$ cat config.mk
export PLATFORM = ihp-sg13g2
export DESIGN_NAME = usbdev_aon_wake_seq
export DESIGN_NICKNAME = d
export VERILOG_FILES = /design/src/rtl/usbdev_aon_wake_seq.sv
export SDC_FILE = /design/constraint.sdc
export NUM_CORES = 1
export LEC_CHECK = 0
export BUFFER_PORTS_ARGS = -buffer_cell sg13g2_buf_2
export CAP_MARGIN = 20
export CELL_PAD_IN_SITES_DETAIL_PLACEMENT = 0
export CELL_PAD_IN_SITES_GLOBAL_PLACEMENT = 1
export CORE_UTILIZATION = 48
export CTS_CLUSTER_SIZE = 5
export DETAILED_ROUTE_END_ITERATION = 8
export MAX_ROUTING_LAYER = Metal4
export PLACE_DENSITY_LB_ADDON = 0.05
export SLEW_MARGIN = 20
export SYNTH_ARGS = -nofsm -noshare
export SYNTH_HDL_FRONTEND = slang
export SYNTH_SLANG_ARGS = --single-unit
$ cat constraint.sdc
create_clock -name clk_aon_i -period 2.9 [get_ports clk_aon_i]
set_input_delay 0.29 -clock clk_aon_i [delete_from_list [all_inputs] [get_ports clk_aon_i]]
set_output_delay 0.29 -clock clk_aon_i [all_outputs]
set_load 0.005 [all_outputs]
$ cat src/rtl/usbdev_aon_wake_seq.sv
// AON wake sequencer: turns synchronized software suspend/ack pulses into the
// level handshake used by the USB AON wake detector, captures the wake cause
// into sticky status and reports wake / arm-failure events as single pulses.
module usbdev_aon_wake_seq #(
    parameter int unsigned SettleCycles = 4,
    parameter int unsigned ArmTimeout   = 16
) (
    input  logic       clk_aon_i,
    input  logic       rst_aon_ni,
    input  logic       suspend_req_i,
    input  logic       wake_ack_i,
    input  logic       wake_detect_active_i,
    input  logic       wake_req_i,
    input  logic       bus_not_idle_i,
    input  logic       bus_reset_i,
    input  logic       sense_lost_i,
    output logic       suspend_req_aon_o,
    output logic       wake_ack_aon_o,
    output logic       wake_evt_o,
    output logic       arm_err_o,
    output logic [2:0] cause_o,
    output logic [2:0] state_o,
    output logic       busy_o
);

    localparam logic [7:0] SettleLoad = 8'(SettleCycles - 1);
    localparam logic [7:0] ArmLoad    = 8'(ArmTimeout - 1);

    typedef enum logic [2:0] {
        StIdle    = 3'd0,
        StSettle  = 3'd1,
        StArm     = 3'd2,
        StMonitor = 3'd3,
        StWake    = 3'd4,
        StRelease = 3'd5
    } state_e;

    state_e     state;
    logic [7:0] count;
    logic       ack_pending;
    logic [2:0] flags;

    assign flags   = {sense_lost_i, bus_reset_i, bus_not_idle_i};
    assign state_o = state;

    // Sequencer state, down-counter and all registered outputs.
    always_ff @(posedge clk_aon_i or negedge rst_aon_ni) begin
        if (!rst_aon_ni) begin
            state             <= StIdle;
            count             <= '0;
            ack_pending       <= 1'b0;
            cause_o           <= '0;
            suspend_req_aon_o <= 1'b0;
            wake_ack_aon_o    <= 1'b0;
            wake_evt_o        <= 1'b0;
            arm_err_o         <= 1'b0;
            busy_o            <= 1'b0;
        end else begin
            wake_evt_o <= 1'b0;
            arm_err_o  <= 1'b0;
            case (state)
                StIdle: begin
                    if (suspend_req_i) begin
                        state   <= StSettle;
                        count   <= SettleLoad;
                        cause_o <= '0;
                        busy_o  <= 1'b1;
                    end
                end
                StSettle: begin
                    if (wake_ack_i) begin
                        state  <= StIdle;
                        busy_o <= 1'b0;
                    end else if (count == '0) begin
                        state             <= StArm;
                        count             <= ArmLoad;
                        suspend_req_aon_o <= 1'b1;
                    end else begin
                        count <= count - 8'd1;
                    end
                end
                StArm: begin
                    if (wake_ack_i) begin
                        state             <= StRelease;
                        suspend_req_aon_o <= 1'b0;
                        wake_ack_aon_o    <= 1'b1;
                    end else if (wake_detect_active_i) begin
                        state <= StMonitor;
                    end else if (count == '0) begin
                        state             <= StIdle;
                        arm_err_o         <= 1'b1;
                        suspend_req_aon_o <= 1'b0;
                        busy_o            <= 1'b0;
                    end else begin
                        count <= count - 8'd1;
                    end
                end
                StMonitor: begin
                    // A simultaneous ack is remembered so Wake hands over to
                    // Release after its single event cycle.
                    if (wake_req_i) begin
                        state             <= StWake;
                        cause_o           <= cause_o | flags;
                        ack_pending       <= wake_ack_i;
                        wake_evt_o        <= 1'b1;
                        suspend_req_aon_o <= 1'b0;
                    end else if (wake_ack_i) begin
                        state             <= StRelease;
                        suspend_req_aon_o <= 1'b0;
                        wake_ack_aon_o    <= 1'b1;
                    end else if (!wake_detect_active_i) begin
                        state             <= StIdle;
                        arm_err_o         <= 1'b1;
                        suspend_req_aon_o <= 1'b0;
                        busy_o            <= 1'b0;
                    end
                end
                StWake: begin
                    cause_o <= cause_o | flags;
                    if (wake_ack_i || ack_pending) begin
                        state          <= StRelease;
                        ack_pending    <= 1'b0;
                        wake_ack_aon_o <= 1'b1;
                    end
                end
                StRelease: begin
                    if (!wake_detect_active_i) begin
                        state          <= StIdle;
                        wake_ack_aon_o <= 1'b0;
                        busy_o         <= 1'b0;
                    end
                end
                default: begin
                    state             <= StIdle;
                    ack_pending       <= 1'b0;
                    suspend_req_aon_o <= 1'b0;
                    wake_ack_aon_o    <= 1'b0;
                    busy_o            <= 1'b0;
                end
            endcase
        end
    end

endmodule

## Word-level counts from Yosys, hierarchy flattened

Cells that the tools add are included.

| word-level totals | value |
|---|---|
| input port bits | 9 |
| bits in writable memories | 0 |
| memories kept | 0 |
| output and inout bits | 11 |
| bits in read-only memories | 0 |
| flip-flop bits (word level) | 20 |
| latch bits | 0 |
| word-level logic and storage cells | 106 |

| cells by class | value |
|---|---|
| magnitude comparators | 0 |
| equality and inequality tests | 23 |
| bitwise gates (word level) | 5 |
| add/subtract/negate cells | 1 |
| shift-type cells | 0 |
| multiplexer cells | 53 |
| div/mod/pow operators | 0 |
| reduce and logical (&&, ||, !) cells | 15 |
| multipliers | 0 |

Operators with widths:

| cell | number |
|---|---|
| two-way mux 8 bit | 6 |
| two-way mux 3 bit | 12 |
| two-way mux 1 bit | 27 |
| != test 2 bit, second input constant | 13 |
| one-hot mux 8 bit (3 select lines) | 1 |
| one-hot mux 3 bit (6 select lines) | 1 |
| AND reduction 6 bit | 2 |
| != test 3 bit, second input constant | 3 |
| one-hot mux 3 bit (3 select lines) | 1 |
| logical NOT 8 bit | 1 |
| != test 4 bit, second input constant | 2 |
| AND reduction 4 bit | 2 |
| AND reduction 8 bit | 1 |
| subtractor 8 x 1 -> 8 bit, second input constant | 1 |
| == test 3 x 2 -> 1 bit, second input constant | 2 |
| == test 3 bit, second input constant | 2 |
| one-hot mux 1 bit (6 select lines) | 1 |
| AND reduction 3 bit | 2 |
| nonzero test 3 bit | 2 |
| one-hot mux 1 bit (5 select lines) | 1 |
| NOT 1 bit | 4 |
| one-hot mux 1 bit (4 select lines) | 1 |
| OR reduction 4 bit | 1 |
| == test 3 x 1 -> 1 bit, second input constant | 1 |
| other kinds (7) | 7 |

## Longest topological paths before layout

| logic depth | value |
|---|---|
| word-level depth | 5 |
| depth in mapped cells | 6 |
| gate-level depth less buffers | 5 |

## Worst setup path after synthesis

Ideal clock, no wire load.

| timing path | value |
|---|---|
| kind | in2reg |
| start point | in wake_detect_active_i |
| end point | reg count[6] |
| cell stages on the path | 5 |
| data required time | 2.770 ns |
| path buffers | 1 |
| path slack | 1.786 ns |
| arrival time | 0.984 ns |
| library setup time | 0.130 ns |
| cell sequence | buf_1 -> nor4_2 -> a21o_2 -> nand3_1 -> o21ai_1 |

| between the ends | value |
|---|---|
| longest elaborated chain between the ends | 2 |

RTL lines:

| what | line | RTL |
|---|---|---|
| start: declaration | 12 | `input logic wake_detect_active_i,` |
| != test 2 bit (no line) | -- |  |
| AND reduction 6 bit (no line) | -- |  |
| end signal: assignment | 65 | `count <= SettleLoad;` |
| end signal: assignment | 76 | `count <= ArmLoad;` |
| end signal: assignment | 79 | `count <= count - 8'd1;` |
| end: declaration | 39 | `logic [7:0] count;` |

No other way between the ends.
A chain may end at the register's enable or synchronous reset.

## Worst setup path after layout

| timing path | value |
|---|---|
| start point | reg state[0], in the netlist state_o[0] |
| end point | reg count[3] |

| between the ends | value |
|---|---|
| longest elaborated chain between the ends | 3 |
| elaborated cells between the ends (all ways) | 11 |
| classes of those cells | eq/ne: 7; mux: 1; reduce/logical: 3 |

RTL lines:

| what | line | RTL |
|---|---|---|
| start: declaration | 38 | `state_e state;` |
| start signal: assignment | 49 | `state <= StIdle;` |
| start signal: assignment | 64 | `state <= StSettle;` |
| start signal: assignment | 72 | `state <= StIdle;` |
| == test 3 x 2 -> 1 bit (tied with other cells) | 61 | `case (state)` |
| != test 2 bit (no line) or nonzero test 3 bit (tied branches) | -- |  |
| AND reduction 6 bit (no line) | -- |  |

Parallel ways exist; a longest one is shown, timed or not.

==> impl_results.md <==
- Overall Global Routing Usage: 0.0853
- Total grt overflow: 0
- Post-route DRC: 0
- Crit path max-delay cell type: dfrbpq_1
- CP max FO: 8
- Final clock skew: 0.0134 ns
- DRT iter0 DRCs: 75
- Worst path arrival time: 1.41 ns
- Layout Utilization: 0.561
- Final Hold Viols: 0
- Kind of cell adding the most delay to the critical path: buffers and inverters
- Ys Warns: 1
- Final setup viols: 0
- Most used cell, CP: buf_1
- CTS clk-pin slew, worst paths: 0.07 ns
- Syn Nets: 158
- Clock share of power: 0.083
- Mean Syn Cell Area: 14.8 um2
- Total routed wirelength: 4210 um
- HPWL Detailed: 3210 um
- Die Ht: 103 um
- Mean routed wirelength per cell: 23.9 um
- Count leader, synth: dfrbpq_1
- Slew headroom: 0.900
- Ratio of cells with drive above 1 in the final layout: 0.188
- Area grow syn2layout: 9.88%
- CP required: 2.97 ns
- Layout Nets: 187
- Ports: 20
- Main synth FF type: dfrbpq_1
- Pwr Total: 0.00107 W
- DIE AREA: 10600 um2
- P per Cell Area: 443 nW/um2
- Metal3 wire len: 2060 um
- First-pass GRT wire length: 7200 um
- PortBufs: 19
- Flop2flop setup slack: 1.56 ns
- Crit path cell chain: buf_1, buf_1, buf_1, nand2b_1, a21o_1, nor2_1, o21ai_1, o21ai_1
- Post-CTS Setup Inserts: 0
- Largest net degree at the start of global routing: 9
- Max-cap violation count: 0
- Commonest cells in the netlist: dfrbpq_1 (20), a21oi_1 (15), nand2b_1 (15), nor2_1 (15), o21ai_1 (15)
- Drt pass-1 iters: 4
- Fmax: 745 MHz
- Hold-fix buffers at CTS: 0
- CTS Buffer Depth: 2
- CP peak stage delay: 0.21 ns
- Final count of pins violating max slew: 0
- Initial Utilization: 0.510
- Status: completed
- Final setup margin: 1.56 ns
- Register area share after synthesis: 0.445
- Detail Route Antenna Nets: 0
- Setup Crit Path Kind: flip-flop to flip-flop
- Sw frac: 0.321
- Setup TNS: 0 ns
- Post-route clock period utilization: 0.463
- Cell taking the most area after synthesis: dfrbpq_1
- Post-Syn Area: 2200 um2
- Worst Tran Pin Value: 0.250 ns
- Metal4 Wirelength: 186 um
- Ant diodes: 0
- FP Rows: 17
- Max-fanout violation count: 0
- Buf/Inv on CP: 3
- Via count: 1123
- Die width: 103 um
- Root buf cell: buf_2
- Synth top area share: 0.445
- WL Metal2: 1970 um
- Clk Latency, worst-skew pair: 0.19 ns
- Via density: 6.38
- Tap cell count: 0
- Cell Int Power: 0.000728 W
- Placeable core area: 4320 um2
- Sw Pwr: 0.000344 W
- Num CTS Buffers: 5
- CTS tree: built
- # resized after CTS: 0
- Initial antenna violation count: 0
- Logic pwr share: 0.415
- Number of global-route vias before repair: 1189
- #FFs+latches synth: 20
- Minimum clock period: 1.34 ns
- FILL cells: 261
- Peak VDD IR: 2.01 mV
- Leakage: 126 nW
- Library cells used by synthesis: 27
- Crit. End Element: flip-flop
- Sink Count: 20
- Htree depth: 2
- Worst Hold Class: primary input to flip-flop
- Startpoint Class: flip-flop
- Final RePlAce weighted congestion: 0.586
- Post-Place Setup Slack: 1.62 ns
- Seq pwr share: 0.501
- Top post-synthesis cells by area: dfrbpq_1 (44%), a21oi_1 (6.2%), nand2b_1 (6.2%), o21ai_1 (6.2%), nor2_1 (4.9%)
- Post-Synthesis Cells: 149
- RSZ-0062 raised after global routing: false
path summary, 6_finish.rpt:
path	start	end	cells after the start
max reg2reg	state_o[0]	count[3]	8
max in group asynchronous	rst_aon_ni	wake_ack_aon_o	2
max	state_o[0]	count[3]	8
min reg2reg	cause_o[1]	cause_o[1]	2
min in group asynchronous	rst_aon_ni	state_o[0]	1
min	bus_reset_i	cause_o[1]	3
stage by stage:
step / instance area [um2] / hold slack [ns] / cells
4_1_cts: 2420 / 0.271 / 176
3_3_place_gp: 2380 / 0.275 / 171
6_report: 2420 / 0.286 / 176
5_1_grt: 2420 / 0.259 / 176
3_5_place_dp: 2380 / 0.275 / 171
2_1_floorplan: 2200 / 0.264 / 149
power groups by stage:
stage	clock network, W	registers (W)	logic [W]
after floorplan	0	0.000535	0.000334
after global routing	0.000106	0.000546	0.000502
after CTS	0.0000949	0.000538	0.000444
after detailed placement	0	0.000545	0.000440
after global placement	0	0.000543	0.000439
final	0.0000894	0.000538	0.000445
final cells by class:
type                    instances  area (um2)  share of cell area
repair buffers                 29         245               0.101
inverters                      10        54.4              0.0225
flip-flops and latches         20         980               0.405
multi-input cells             112        1100               0.453
clock buffers                   5        45.4              0.0187
logic make-up after synthesis:
kind of cell,share of synthesized area
buffers and inverters,0.0577
DFF,0.445
muxes,0.0255
and+or+nand+nor,0.278
AOI/OAI and AO/OA,0.194
registers in the layout (all words and copies together), names as in the netlist:
name	count
busy_o	1
wake_evt_o	1
suspend_req_aon_o	1
ack_pending	1
cause_o	3
count	8
wake_ack_aon_o	1
state_o	3
arm_err_o	1
layout by cell type (no fill, tap or decap), drive strengths merged:
cell / Yosys / routed
a21o: 3 / 3
a21oi: 17 / 17
a221oi: 2 / 2
a22oi: 5 / 5
and2: 1 / 1
buf: 7 / 34
dfrbpq: 20 / 20
inv: 10 / 10
mux2: 3 / 3
nand2: 9 / 9
nand2b: 18 / 18
nand3: 2 / 2
nand3b: 2 / 2
nor2: 15 / 15
nor2b: 5 / 5
nor3: 6 / 6
nor4: 5 / 5
o21ai: 15 / 15
or2: 3 / 3
or4: 1 / 1
worst register-to-register path: stages (launching register included):
cell	delay, ns
dfrbpq_1	0.21
buf_1	0.16
buf_1	0.19
buf_1	0.17
nand2b_1	0.10
a21o_1	0.18
nor2_1	0.06
o21ai_1	0.09
o21ai_1	0.07
metal layers:
metal / track usage / vias to the layer above / part of all wire
Metal5: - / - / 0
Metal4: 0.00186 / 0 / 0.044
Metal3: 0.102 / 35 / 0.49
Metal2: 0.146 / 506 / 0.47
Metal1: - / 582 / -
Note: power is estimated with default switching activity, not from simulation.
